==> src/rtl/snes_poll_scheduler.sv <==
// SNES dual-pad poll scheduler: drives the shared LATCH/PULSE bus, shifts both
// pads' serial DATA lines in parallel and publishes both button words together.
module snes_poll_scheduler #(
    parameter int unsigned HALF_CYCLES = 300,
    parameter int unsigned POLL_PERIOD = 833333,
    parameter int unsigned NUM_BITS    = 16
) (
    input  logic                CLOCK,
    input  logic                RESET,
    input  logic                REQ,
    input  logic                DATA1,
    input  logic                DATA2,
    output logic                LATCH,
    output logic                PULSE,
    output logic                BUSY,
    output logic                VALID,
    output logic [NUM_BITS-1:0] BUTTONS1,
    output logic [NUM_BITS-1:0] BUTTONS2
);

    localparam int unsigned PH_W  = $clog2(2 * HALF_CYCLES);
    localparam int unsigned BIT_W = (NUM_BITS > 1) ? $clog2(NUM_BITS) : 1;
    localparam int unsigned TMR_W = (POLL_PERIOD > 1) ? $clog2(POLL_PERIOD) : 1;

    localparam logic [PH_W-1:0]  LATCH_LAST = PH_W'(2 * HALF_CYCLES - 1);
    localparam logic [PH_W-1:0]  HALF_LAST  = PH_W'(HALF_CYCLES - 1);
    localparam logic [BIT_W-1:0] BIT_LAST   = BIT_W'(NUM_BITS - 1);
    localparam logic [TMR_W-1:0] TMR_LAST   = TMR_W'(POLL_PERIOD - 1);

    typedef enum logic [2:0] {
        S_IDLE,
        S_LATCH,
        S_HIGH,
        S_LOW,
        S_DONE
    } state_t;

    state_t              state_q,    state_d;
    logic [PH_W-1:0]     phase_q,    phase_d;
    logic [BIT_W-1:0]    bit_q,      bit_d;
    logic [TMR_W-1:0]    timer_q,    timer_d;
    logic                tick_q,     tick_d;
    logic                pending_q,  pending_d;
    logic                d1_meta_q,  d1_meta_d;
    logic                d1_sync_q,  d1_sync_d;
    logic                d2_meta_q,  d2_meta_d;
    logic                d2_sync_q,  d2_sync_d;
    logic [NUM_BITS-1:0] shadow1_q,  shadow1_d;
    logic [NUM_BITS-1:0] shadow2_q,  shadow2_d;
    logic [NUM_BITS-1:0] buttons1_q, buttons1_d;
    logic [NUM_BITS-1:0] buttons2_q, buttons2_d;
    logic                latch_q,    latch_d;
    logic                pulse_q,    pulse_d;
    logic                busy_q,     busy_d;
    logic                valid_q,    valid_d;
    logic                go_c;

    // A tick or REQ this cycle launches directly; otherwise the remembered request does.
    assign go_c = pending_q | REQ | tick_q;

    // Next-state, datapath and registered-output computation.
    always_comb begin
        state_d    = state_q;
        phase_d    = phase_q;
        bit_d      = bit_q;
        shadow1_d  = shadow1_q;
        shadow2_d  = shadow2_q;
        buttons1_d = buttons1_q;
        buttons2_d = buttons2_q;
        valid_d    = 1'b0;

        d1_meta_d  = DATA1;
        d1_sync_d  = d1_meta_q;
        d2_meta_d  = DATA2;
        d2_sync_d  = d2_meta_q;

        timer_d    = (timer_q == TMR_LAST) ? '0 : timer_q + TMR_W'(1);
        tick_d     = (timer_q == TMR_LAST);
        pending_d  = pending_q | REQ | tick_q;

        case (state_q)
            S_IDLE: begin
                if (go_c) begin
                    state_d   = S_LATCH;
                    phase_d   = '0;
                    bit_d     = '0;
                    pending_d = 1'b0;
                end
            end
            S_LATCH: begin
                if (phase_q == LATCH_LAST) begin
                    state_d = S_HIGH;
                    phase_d = '0;
                end else begin
                    phase_d = phase_q + PH_W'(1);
                end
            end
            S_HIGH: begin
                if (phase_q == HALF_LAST) begin
                    // Pads drive active-low; store pressed as 1.
                    shadow1_d[bit_q] = ~d1_sync_q;
                    shadow2_d[bit_q] = ~d2_sync_q;
                    state_d          = S_LOW;
                    phase_d          = '0;
                end else begin
                    phase_d = phase_q + PH_W'(1);
                end
            end
            S_LOW: begin
                if (phase_q == HALF_LAST) begin
                    phase_d = '0;
                    if (bit_q == BIT_LAST) begin
                        state_d = S_DONE;
                        bit_d   = '0;
                    end else begin
                        state_d = S_HIGH;
                        bit_d   = bit_q + BIT_W'(1);
                    end
                end else begin
                    phase_d = phase_q + PH_W'(1);
                end
            end
            S_DONE: begin
                buttons1_d = shadow1_q;
                buttons2_d = shadow2_q;
                valid_d    = 1'b1;
                state_d    = S_IDLE;
            end
            default: begin
                state_d = S_IDLE;
            end
        endcase

        // Bus pins follow the state being entered so they change with it.
        latch_d = (state_d == S_LATCH);
        pulse_d = (state_d != S_LOW);
        busy_d  = (state_d != S_IDLE);
    end

    // State and output registers; reset aborts any poll in progress.
    always_ff @(posedge CLOCK or posedge RESET) begin
        if (RESET) begin
            state_q    <= S_IDLE;
            phase_q    <= '0;
            bit_q      <= '0;
            timer_q    <= '0;
            tick_q     <= 1'b0;
            pending_q  <= 1'b0;
            d1_meta_q  <= 1'b0;
            d1_sync_q  <= 1'b0;
            d2_meta_q  <= 1'b0;
            d2_sync_q  <= 1'b0;
            shadow1_q  <= '0;
            shadow2_q  <= '0;
            buttons1_q <= '0;
            buttons2_q <= '0;
            latch_q    <= 1'b0;
            pulse_q    <= 1'b1;
            busy_q     <= 1'b0;
            valid_q    <= 1'b0;
        end else begin
            state_q    <= state_d;
            phase_q    <= phase_d;
            bit_q      <= bit_d;
            timer_q    <= timer_d;
            tick_q     <= tick_d;
            pending_q  <= pending_d;
            d1_meta_q  <= d1_meta_d;
            d1_sync_q  <= d1_sync_d;
            d2_meta_q  <= d2_meta_d;
            d2_sync_q  <= d2_sync_d;
            shadow1_q  <= shadow1_d;
            shadow2_q  <= shadow2_d;
            buttons1_q <= buttons1_d;
            buttons2_q <= buttons2_d;
            latch_q    <= latch_d;
            pulse_q    <= pulse_d;
            busy_q     <= busy_d;
            valid_q    <= valid_d;
        end
    end

    assign LATCH    = latch_q;
    assign PULSE    = pulse_q;
    assign BUSY     = busy_q;
    assign VALID    = valid_q;
    assign BUTTONS1 = buttons1_q;
    assign BUTTONS2 = buttons2_q;

endmodule

==> config.mk <==
export PLATFORM = asap7
export DESIGN_NAME = snes_poll_scheduler
export DESIGN_NICKNAME = d
export VERILOG_FILES = /design/src/rtl/snes_poll_scheduler.sv
export SDC_FILE = /design/constraint.sdc
export NUM_CORES = 1
export LEC_CHECK = 0
export BUFFER_PORTS_ARGS = -buffer_cell BUFx2_ASAP7_75t_R
export CORE_ASPECT_RATIO = 1.1
export CORE_MARGIN = 1.2
export CORE_UTILIZATION = 54
export CORNER = WC
export CTS_BUF_LIST = BUFx4_ASAP7_75t_R BUFx8_ASAP7_75t_R BUFx16f_ASAP7_75t_R
export CTS_CLUSTER_DIAMETER = 20
export CTS_CLUSTER_SIZE = 14
export DETAILED_ROUTE_END_ITERATION = 6
export GPL_TIMING_DRIVEN = 0
export PLACE_DENSITY_LB_ADDON = 0.15
export SLEW_MARGIN = 20
export SYNTH_ARGS = -nofsm -noshare
export SYNTH_HDL_FRONTEND = slang
export SYNTH_SLANG_ARGS = --single-unit
export TNS_END_PERCENT = 10
==> constraint.sdc <==
# times in ps, capacitances in fF
create_clock -name CLOCK -period 760 [get_ports CLOCK]
set_input_delay 76 -clock CLOCK [delete_from_list [all_inputs] [get_ports CLOCK]]
set_output_delay 76 -clock CLOCK [all_outputs]
set_load 5 [all_outputs]
# Yosys cells after proc, flatten, opt, wreduce, memory -nomap -nowiden
# Cells that the tools add are included.
# Widths: inputs -> output; s select.
totals:
  reg_bits: 111
  inputBits: 5
classes:
  n_mux: 21
  addsub: 3
  bitwise_logic: 4
  n_reduce_logical: 9
  eq_ne: 12
  magnitude_cmp: 2
ops:
  columns: ["operator", "count"]
  rows:
  - ["$bwmux 16", 2]
  - ["$mux 10", 3]
  - ["$pmux 10 s3", 1]
  - ["$add 20x1->20 const B", 1]
  - ["$eq 20x20->1 const B", 1]
  - ["$mux 20", 1]
  - ["$mux 3", 5]
  - ["$mux 4", 3]
  - ["$pmux 3 s4", 1]
  - ["$add 10x1->10 const B", 1]
  - ["$eq 10x10->1 const B", 1]
  - ["$eq 10x9->1 const B", 1]
  - ["$pmux 4 s2", 1]
  - ["$eq 3x1->1 const B", 2]
  - ["$eq 3x2->1 const B", 2]
  - ["$reduce_bool 3->1", 2]
  - ["$lt 4x5->1 const B", 1]
  - ["$add 4x1->4 const B", 1]
  - ["$demux 1 s4", 1]
  - ["$eq 4x4->1 const B", 1]
  - ["$ge 4x1->1 const B", 1]
  - ["$ne 2x2->1 const B", 2]
  - ["$reduce_and 2->1", 2]
  - ["$eq 3x3->1 const B", 1]
  - ["other kinds (9)", 13]

# Depth between registers and ports, before layout
# Gate-level depths: netlist (run 1).
logic_depth:
  ltp_word: 5
  mapped_depth: 7
  mapped_depth_nobuf: 5

# Worst setup path before layout (run 1)
# Ideal clock, no wire load.
synth_timing:
  kind: "reg-to-reg"
  startpoint: "register timer_q[0]"
  endpoint: "register timer_q[17]"
  slack_ps: 298.2
  setup_time_ps: 34.4
  t_arrival_ps: 427.4
  period_less_slack_ps: 461.8
  t_required_ps: 725.6
  path_buffers: 0
  path_stages_with_launch: 6
  path_cell_list: "DFFASRHQNx1 > OR5x1 > OR3x2 > OR3x1 > OR2x2 > XOR2x2"
synth_via:
  elab_chain_len: 2
  elab_cells_between_ends: 3
  classes_between: "add/sub: 1; eq/ne: 1; mux: 1"
synth_rtl:
  columns: ["item", "line", "rtl"]
  rows:
  - ["from (decl)", "41", "logic [TMR_W-1:0] timer_q, timer_d;"]
  - ["from (signal assigned)", "165", "timer_q <= timer_d;"]
  - ["$add 20x1->20 or $eq 20x20->1 (tied branches)", "77", "timer_d = (timer_q == TMR_LAST) ? '0 : timer_q + TMR_W'(1);"]
  - ["$mux 20 (*)", "77", null]
  - ["net timer_d[17]", "41", null]
# The timed path passes the listed nets; every way through them passes the cells marked *.
# A chain may end at the register's enable or synchronous reset.

# Worst setup path after layout (run 1)
# Same ends and word-level chain as after synthesis.

==> impl_metrics.env, run 1 <==
export IMPL_outcome="finished, final reports clean"
export IMPL_fp_row_count=45
export IMPL_floorplan_die_area_sq_um=203
export IMPL_period_minus_slack_ps=497
export IMPL_detail_route_iter0_violations=99
export IMPL_detail_route_wl_per_cell_um=1.64
export IMPL_syn_to_final_growth_pct=18.0
export IMPL_synth_lib_cells_used_distinct=25
export IMPL_hold_path_class="in -> async"
export IMPL_power_uw=158
export IMPL_fillers=734
export IMPL_floorplan_die_width_um=13.7
export IMPL_synth_warnings=1
export IMPL_synthesized_area_fraction_occupied_by_xor_and_xnor_cells_pct=2.97
export IMPL_wire_length_on_m3_um=654
export IMPL_crit_arrival_ps=566
export IMPL_synthAdderAreaFrac_pct=0
export IMPL_timing_max_cap_violations=0
export IMPL_critical_path_reg2reg_endpoint="timer_q[17]"
export IMPL_syn_mean_instance_area_sq_um=0.156
export IMPL_multi_input_area_sq_um=29.1
export IMPL_regArea_sq_um=42.1
export IMPL_worst_skew_pair_late_latency_ps=99
export IMPL_post_route_drc_count=0
export IMPL_ratio_of_cells_with_drive_above_1_in_the_final_layout_pct=31.9
export IMPL_via_count_of_the_first_global_routing_pass=4451
export IMPL_highest_count_cells_in_the_layout_ignoring_fill_and_taps="DFFASRHQNx1_ASAP7_75t_R, TIEHIx1_ASAP7_75t_R, NAND2x1_ASAP7_75t_R"
export IMPL_routedLengthm2_um=475
export IMPL_detailroute_wirelength_m4_um=68
export IMPL_async_flop_share_pct=100
export IMPL_timing_max_transition_violations_final=0
export IMPL_cts_reportedPaths_clkPinSlew_ps=45
export IMPL_headroom_to_the_max_slew_limit_pct=69.8
export IMPL_worst_slew_pin_transition_ps=96.6
export IMPL_dp_final_hpwl_um=913
export IMPL_port_buffers=40
export IMPL_core_area_sq_um=136
export IMPL_synth_seq_area_share_pct=55.6
export IMPL_rsz0062_at_grt="false"
export IMPL_r2r_slack_ps=263
export IMPL_pin_count=41
export IMPL_setup_worst_path_start_class="flop"
export IMPL_synth_seq_cells=111
export IMPL_synth_compound_area_share_pct=12.6
export IMPL_firstDrtPassIters=4
export IMPL_detail_route_vias_per_cell=6.37
export IMPL_dp_slack_ps=272
export IMPL_fin_skew_ps=7.47
export IMPL_routed_wl_um=1230
export IMPL_die_height_um=14.8
export IMPL_ys_dominant_reg_cell="DFFASRHQNx1_ASAP7_75t_R"
export IMPL_synth_area_sq_um=75.6
export IMPL_pwr_density_cell_nw_per_um2=1770
export IMPL_grt_pass1_wl_um=2070
export IMPL_htreeDepth=3
export IMPL_cts_buffer_depth=2
export IMPL_setup_viol_count_final=0
export IMPL_setup_ws_ps=263
export IMPL_layout_worst_path_cycle_share_pct=65.3
export IMPL_tritoncts="built"
export IMPL_worst_ep_required_time_ps=829
export IMPL_synthSimpleGateAreaFrac_pct=23.0
export IMPL_vdd_drop_max_v=0.00134
export IMPL_critical_path_startpoint="timer_q[0]"
export IMPL_clock_sink_count=111
export IMPL_routed_via_count=4784
export IMPL_fmaxAchievable_ghz=2.01
export IMPL_ff2ff_path_depth=5
export IMPL_top_layer="M5"
export IMPL_synth_comb_area_leader="simple AND/OR/NAND/NOR gates"
export IMPL_overflow=0
export IMPL_pin_count_of_the_biggest_net_entering_global_routing=32
export IMPL_clock_tree_root_cell="BUFx4_ASAP7_75t_R"
export IMPL_final_weighted_congestion_in_routability_driven_placement=0.554
export IMPL_diodes=0
export IMPL_hold_viol_final=0
export IMPL_critPathCapture="timer_q[17]"
export IMPL_critical_path_class="reg -> reg"
export IMPL_worstPathMaxFanout=7
export IMPL_design_final_nets=661
export IMPL_static_leakage_power_nw=988
export IMPL_start_util_pct=55.4
export IMPL_regToRegStartpoint="timer_q[0]"
export IMPL_postSynthCellCount=486
export IMPL_critPathCaptureType="flop"
export IMPL_ant_nets=0
export IMPL_cts_made_buffers=9
export IMPL_grtUsageTotal_pct=7.68
-- registers in the layout, indices dropped and copies added (netlist names), 3 cells and up --
name	cells
BUTTONS1	16
BUTTONS2	16
bit_q	4
phase_q	10
shadow1_q	16
shadow2_q	16
state_q	3
timer_q	20
-- worst min path at each step --
| stage | startpoint | endpoint | slack (ps) |
|---|---|---|---|
| 2_1_floorplan | DATA1 | d1_meta_q | 57 |
| 3_3_place_gp | d1_meta_q | d1_sync_q | 69 |
| 3_5_place_dp | d1_meta_q | d1_sync_q | 69 |
| 4_1_cts | RESET | timer_q[10] | 8 |
| 5_1_grt | RESET | timer_q[12] | 6 |
| 6_report | RESET | timer_q[12] | 11 |
-- metal layers --
metal	GRT usage (%)	vias up
M6	0	0
M3	16.4	200
M5	2.59	0
M2	17.1	2730
M1	-	1824
M4	1.26	30
M7	0	-
-- cell usage after synthesis, types with 4 or more instances --
master / count / area share (%)
XOR2x2_ASAP7_75t_R: 6 / 1.3
NOR2x1_ASAP7_75t_R: 4 / 0.46
OR5x1_ASAP7_75t_R: 9 / 1.4
OR2x2_ASAP7_75t_R: 16 / 1.9
OR4x1_ASAP7_75t_R: 17 / 2.3
AND2x2_ASAP7_75t_R: 13 / 1.5
OA21x2_ASAP7_75t_R: 70 / 9.4
OAI21x1_ASAP7_75t_R: 12 / 1.9
XNOR2x2_ASAP7_75t_R: 8 / 1.7
AND3x1_ASAP7_75t_R: 18 / 2.1
OR5x2_ASAP7_75t_R: 9 / 1.6
DFFASRHQNx1_ASAP7_75t_R: 111 / 56
OR3x1_ASAP7_75t_R: 19 / 2.2
INVx1_ASAP7_75t_R: 65 / 3.8
BUFx2_ASAP7_75t_R: 15 / 1.4
NAND2x1_ASAP7_75t_R: 79 / 9.1
-- through the flow --
step	utilization (%)	setup TNS, ps	std cells	instance area (sq um)	hold WS (ps)
after floorplan	-	0	596	80.5	57.1
after global placement	63.0	-273	726	86.0	68.5
after detailed placement	63.9	0	730	87.2	68.6
after CTS	65.4	0	751	89.3	8.31
after global routing	65.4	0	751	89.3	5.63
final	65.4	0	751	89.3	10.9
-- repair_timing --
item                                   CTS  global route
resized for setup                        0             0
hold buffers                             5             0
setup buffers                            0             0
endpoints found under the hold margin   16             0
-- cell families (layout without fill, tap and decap cells) --
family          Yosys count  in the layout
simple gates            187            187
flops                   111            111
compound gates           90             90
buf+inv                  83            148
xor+xnor                 14             14
other cells               1            111
-- area by class of cell --
type	count	share of cell area, %
plain buffers	18	1.72
repair buffers	49	4.95
inverters	65	3.23
clock inverters	4	0.392
tie cells	111	5.44
multi-input cells	291	32.7
well taps	90	2.94
clock buffers	12	1.54
flip-flops and latches	111	47.1
-- power breakdown --
| group | internal, mW | leakage, nW | total [mW] | switching [mW] |
|---|---|---|---|---|
| Sequential | 0.0776 | 215 | 0.0781 | 0.000294 |
| Clock | 0.0278 | 28.8 | 0.0706 | 0.0428 |
| Combinational | 0.00188 | 744 | 0.00915 | 0.00652 |
-- critical path, stage by stage (launching register included) --
cell,delay (ps)
DFFASRHQNx1_ASAP7_75t_R,135
OR5x1_ASAP7_75t_R,101
OR3x2_ASAP7_75t_R,81
OR3x1_ASAP7_75t_R,61
OR2x2_ASAP7_75t_R,41
XOR2x2_ASAP7_75t_R,48
Note: power is estimated with default switching activity, not from simulation.
==> inputs of run 2 (changes only) <==
- clock period: 760 -> 410 ps (I/O delays scaled with it)
==> impl_metrics.env, run 2 (synthesis gave the netlist of run 1 again) <==
export IMPL_port_buffers=40
export IMPL_ratio_of_cells_with_drive_above_1_in_the_final_layout_pct=33.6
export IMPL_gr_usage_m4_pct=1.22
export IMPL_fin_skew_ps=7.33
export IMPL_largest_register="timer_q"
export IMPL_syn_to_final_growth_pct=19.4
export IMPL_detail_route_wl_per_cell_um=1.59
export IMPL_critical_path_reg2reg_endpoint="shadow2_q[12]"
export IMPL_grt_pass1_wl_um=2070
export IMPL_switching_share_of_power_pct=30.3
export IMPL_static_leakage_power_nw=1020
export IMPL_fmaxAchievable_ghz=2.23
export IMPL_sequentialPowerShare_pct=52.2
export IMPL_cts_buffer_depth=2
export IMPL_routed_wl_um=1210
export IMPL_rsz0062_at_grt="true"
export IMPL_routed_via_count=4823
export IMPL_hold_path_class="in -> reg"
export IMPL_hold_viol_final=0
export IMPL_crit_arrival_ps=518
export IMPL_diodes=0
export IMPL_floorplan_die_width_um=13.7
export IMPL_gr_usage_m2_pct=16.4
export IMPL_final_weighted_congestion_in_routability_driven_placement=0.561
export IMPL_die_height_um=14.8
export IMPL_overflow=0
export IMPL_internal_power_uw=192
export IMPL_globalRoute_busiestLayer="M3"
export IMPL_floorplan_die_area_sq_um=203
export IMPL_headroom_to_the_max_slew_limit_pct=69.4
export IMPL_dp_final_hpwl_um=877
export IMPL_grtUsagem3_pct=16.6
export IMPL_worstPathMaxFanout=10
export IMPL_highest_count_cells_in_the_layout_ignoring_fill_and_taps="DFFASRHQNx1_ASAP7_75t_R, TIEHIx1_ASAP7_75t_R, NAND2x1_ASAP7_75t_R"
export IMPL_via_count_of_the_first_global_routing_pass=4684
export IMPL_r2r_slack_ps=-39
export IMPL_timing_max_transition_violations_final=0
export IMPL_crit_path_max_incr_delay_ps=105
export IMPL_post_route_drc_count=0
export IMPL_ff2ff_path_depth=6
export IMPL_number_of_non_filler_instances_in_the_completed_layout=763
export IMPL_worst_skew_pair_late_latency_ps=97
export IMPL_critical_path_startpoint="phase_q[0]"
export IMPL_holdCritStartpoint="REQ"
export IMPL_detail_route_iter0_violations=91
export IMPL_core_area_sq_um=136
export IMPL_failed_checks="setup timing"
export IMPL_critical_path_class="reg -> reg"
export IMPL_pin_count=41
export IMPL_firstDrtPassIters=3
export IMPL_layout_worst_path_cycle_share_pct=110
export IMPL_setup_ws_ps=-39.0
export IMPL_outcome="complete, but fails checks"
export IMPL_placedCellCount=728
export IMPL_cts_reportedPaths_clkPinSlew_ps=42
export IMPL_ant_nets=0
export IMPL_regToRegStartpoint="phase_q[0]"
export IMPL_dp_slack_ps=-75.6
export IMPL_worst_ep_required_time_ps=479
export IMPL_vdd_drop_max_v=0.00204
export IMPL_clock_tree_root_cell="BUFx4_ASAP7_75t_R"
export IMPL_critPathCaptureType="flop"
export IMPL_detail_route_vias_per_cell=6.32
export IMPL_start_util_pct=55.4
export IMPL_pin_count_of_the_biggest_net_entering_global_routing=46
export IMPL_htreeDepth=3
export IMPL_period_minus_slack_ps=449
export IMPL_worst_slew_pin_transition_ps=98.0
export IMPL_setup_viol_count_final=45
export IMPL_largest_reg_flops=20
export IMPL_power_net_switching_uw=84.0
export IMPL_tritoncts="built"
export IMPL_crit_chain="OR2x6 > OR4x1 > BUFx6f > OR5x2 > NAND2x1 > OA21x2"
export IMPL_crit_slowest_cell="DFFASRHQNx1_ASAP7_75t_R"
export IMPL_power_uw=277
export IMPL_power_share_clock_pct=42.0
export IMPL_setup_worst_path_start_class="flop"
export IMPL_power_share_combinational_pct=5.8
export IMPL_critPathCapture="shadow2_q[12]"
export IMPL_cts_made_buffers=9
export IMPL_clock_sink_count=111
export IMPL_grtUsageTotal_pct=7.68
export IMPL_pwr_density_cell_nw_per_um2=3070
export IMPL_timing_max_cap_violations=0
export IMPL_fp_row_count=45
export IMPL_design_final_nets=677
## run 2: cell count changes in the layout (fill, tap and decap cells not counted), sizes merged
cell  previous run  this run
INV             69        66
BUF             79        94
## run 2: layer usage
layer | routed length (um) | part of all wire [%]
M4 | 65 | 5.4
M6 | 0 | 0
M5 | 44 | 3.6
M3 | 626 | 52
M2 | 477 | 39
M7 | 0 | 0
## run 2: worst min path at each step
stage	endpoint	slack (ps)	cells past startpoint
finish	pending_q	9	4
global route	pending_q	4	4
CTS	pending_q	5	4
detailed placement	d2_meta_q	48	1
global placement	d2_meta_q	48	1
floorplan	d1_meta_q	22	0
## run 2: what timing repair did
action,4_1_cts,5_1_grt
resized for setup,14,8
setup endpoints to repair,76,80
pin swaps,11,14
setup buffers,10,4
endpoints found under the hold margin,34,0
hold buffers,9,0
## run 2: metrics by stage
stage          hold WS [ps]  TNS (ps)  area [sq um]  utilization, %
6_report               8.66     -1017          90.3            66.2
5_1_grt                4.20     -1494          90.3            66.2
4_1_cts                5.14     -1130          89.9            65.9
3_5_place_dp           47.9     -2515          86.8            63.6
3_3_place_gp           47.7     -2405          86.0            63.0
2_1_floorplan          22.1     -1201          80.5               -
## run 2: critical path: cells and delay by family (launching register included)
family	cells	cell delay (ps)
AOI/OAI and AO/OA	1	35
buffers and inverters	1	38
DFF	1	105
and+or+nand+nor	4	241
## run 2: cell type report
type / count / area (sq um)
Fill cell: 730 / 46.2
Sequential cell: 111 / 42.1
Multi-Input combinational cell: 291 / 29.2
Timing Repair Buffer: 65 / 5.42
Tie cell: 111 / 4.86
Inverter: 65 / 2.95
Tap cell: 90 / 2.62
Buffer: 18 / 1.85
Clock buffer: 11 / 1.27
Clock inverter: 1 / 0.0875
## run 2: power by group through the flow
stage               registers, mW  clock network, mW  logic (mW)
finish                      0.145              0.116      0.0161
global route                0.145              0.126      0.0175
CTS                         0.145              0.119      0.0159
detailed placement          0.150                  0      0.0147
global placement            0.150                  0      0.0126
floorplan                   0.150                  0      0.0109
==> inputs of run 3 (changes only) <==
- CORE_UTILIZATION: 54 -> 60
- clock period: 410 -> 465 ps (I/O delays scaled with it)
==> impl_metrics.env, run 3 (synthesis gave the netlist of run 1 again) <==
export IMPL_outcome="finished, final reports clean"
export IMPL_final_weighted_congestion_in_routability_driven_placement=0.560
export IMPL_grtUsageTotal_pct=8.50
export IMPL_worstPathMaxFanout=10
export IMPL_period_minus_slack_ps=456
export IMPL_ant_nets=0
export IMPL_crit_slowest_cell="DFFASRHQNx1_ASAP7_75t_R"
export IMPL_vdd_drop_max_v=0.00194
export IMPL_headroom_to_the_max_slew_limit_pct=70.0
export IMPL_routed_wl_um=1240
export IMPL_fp_row_count=43
export IMPL_start_util_pct=61.2
export IMPL_worst_skew_pair_late_latency_ps=94
export IMPL_detail_route_wl_per_cell_um=1.63
export IMPL_power_uw=245
export IMPL_firstDrtPassIters=4
export IMPL_setup_viol_count_final=0
export IMPL_timing_max_cap_violations=0
export IMPL_diodes=0
export IMPL_setup_worst_path_start_class="flop"
export IMPL_pin_count=41
export IMPL_hold_viol_final=0
export IMPL_ratio_of_cells_with_drive_above_1_in_the_final_layout_pct=33.1
export IMPL_critical_path_class="reg -> reg"
export IMPL_largest_register="timer_q"
export IMPL_hold_path_class="in -> async"
export IMPL_dp_slack_ps=-21.3
export IMPL_static_leakage_power_nw=998
export IMPL_crit_path_max_incr_delay_ps=106
export IMPL_largest_reg_flops=20
export IMPL_dp_final_hpwl_um=897
export IMPL_crit_chain="OR2x6 > OR4x1 > BUFx6f > OR5x2 > NAND2x1 > OA21x2"
export IMPL_pin_count_of_the_biggest_net_entering_global_routing=47
export IMPL_worst_ep_required_time_ps=533
export IMPL_clock_sink_count=111
export IMPL_worst_slew_pin_transition_ps=96.1
export IMPL_fin_skew_ps=6.89
export IMPL_crit_arrival_ps=524
export IMPL_via_count_of_the_first_global_routing_pass=4710
export IMPL_setup_ws_ps=9.27
export IMPL_rsz0062_at_grt="false"
export IMPL_port_buffers=40
export IMPL_htreeDepth=3
export IMPL_timing_max_transition_violations_final=0
export IMPL_highest_count_cells_in_the_layout_ignoring_fill_and_taps="DFFASRHQNx1_ASAP7_75t_R, TIEHIx1_ASAP7_75t_R, NAND2x1_ASAP7_75t_R"
export IMPL_worstPathBufferInverterCount=1
export IMPL_pwr_density_cell_nw_per_um2=2740
export IMPL_die_height_um=14.2
export IMPL_layout_worst_path_cycle_share_pct=98.0
export IMPL_routed_via_count=4903
export IMPL_cts_buffer_depth=2
export IMPL_cts_reportedPaths_clkPinSlew_ps=43
export IMPL_overflow=0
export IMPL_fmaxAchievable_ghz=2.19
export IMPL_tritoncts="built"
export IMPL_floorplan_die_area_sq_um=186
export IMPL_design_final_nets=674
export IMPL_detail_route_iter0_violations=164
export IMPL_clock_tree_root_cell="BUFx4_ASAP7_75t_R"
export IMPL_cpLargestDelayFamily="simple AND/OR/NAND/NOR gates"
export IMPL_critPathCaptureType="flop"
export IMPL_core_area_sq_um=124
export IMPL_syn_to_final_growth_pct=18.5
export IMPL_floorplan_die_width_um=13.1
export IMPL_post_route_drc_count=0
export IMPL_cts_made_buffers=9
export IMPL_grt_pass1_wl_um=2080
export IMPL_detail_route_vias_per_cell=6.46
==> run 3: cell types whose count changed in the layout (fill, tap and decap cells not counted), moves of 2 or more <==
cell	change
BUFx6f_ASAP7_75t_R	-3
INVx1_ASAP7_75t_R	+2
BUFx2_ASAP7_75t_R	+10
BUFx3_ASAP7_75t_R	-9
==> run 3: worst paths after layout <==
check | end | from | cells after the start | slack [ps]
hold reg to reg | d1_sync_q | d1_meta_q | 1 | 67
hold / removal | phase_q[7] | RESET | 4 | 14
setup reg to reg | shadow1_q[12] | phase_q[0] | 6 | 9
min in group CLOCK | pending_q | REQ | 4 | 17
setup / recovery | shadow1_q[12] | phase_q[0] | 6 | 9
max in group asynchronous | BUTTONS1[9] | RESET | 5 | 339
==> run 3: area by class of cell <==
| type | count | area [sq um] |
|---|---|---|
| Clock inverter | 4 | 0.262 |
| Sequential cell | 111 | 42.1 |
| Tap cell | 86 | 2.51 |
| Timing Repair Buffer | 62 | 5.13 |
| Clock buffer | 11 | 1.20 |
| Multi-Input combinational cell | 291 | 29.1 |
| Fill cell | 634 | 33.9 |
| Inverter | 65 | 2.92 |
| Tie cell | 111 | 4.86 |
| Buffer | 18 | 1.53 |
==> run 3: what timing repair did <==
action	in CTS	in global routing
setup buffers	7	4
hold buffers	9	0
endpoints found under the hold margin	26	0
pin swaps	0	2
endpoints found under the setup margin	24	1
resized for setup	0	0
cloned	0	0
==> run 3: per-stage QoR <==
| stage | hold WS, ps | setup TNS (ps) | util, % | instances | cell area [sq um] |
|---|---|---|---|---|---|
| after detailed placement | 53.6 | -55.8 | 70.2 | 724 | 86.7 |
| after floorplan | 27.6 | 0 | - | 596 | 80.5 |
| after CTS | 13.0 | 0 | 72.3 | 755 | 89.3 |
| after global routing | 11.5 | 0 | 72.6 | 759 | 89.6 |
| after global placement | 53.2 | -48.6 | 69.5 | 722 | 85.9 |
| final | 13.9 | 0 | 72.6 | 759 | 89.6 |
==> run 3: power breakdown <==
group	leakage (nW)	internal, mW	switching, mW	total, mW
Sequential	215	0.127	0.000461	0.128
Combinational	760	0.00283	0.0107	0.0143
Clock	23.3	0.0383	0.0650	0.103
==> run 3: metal layers <==
metal	routed length, um	global-route usage (%)	vias to the layer above
M6	0	0	0
M1	-	-	1849
M5	35	2.60	0
M3	662	18.6	282
M7	0	0	-
M4	110	1.82	38
M2	431	18.4	2734
==> run 3: worst reg2reg max path, stage delays in order, from the launching register on <==
cell                     delay, ps
DFFASRHQNx1_ASAP7_75t_R        106
OR2x6_ASAP7_75t_R               52
OR4x1_ASAP7_75t_R               73
BUFx6f_ASAP7_75t_R              39
OR5x2_ASAP7_75t_R              101
NAND2x1_ASAP7_75t_R             25
OA21x2_ASAP7_75t_R              35
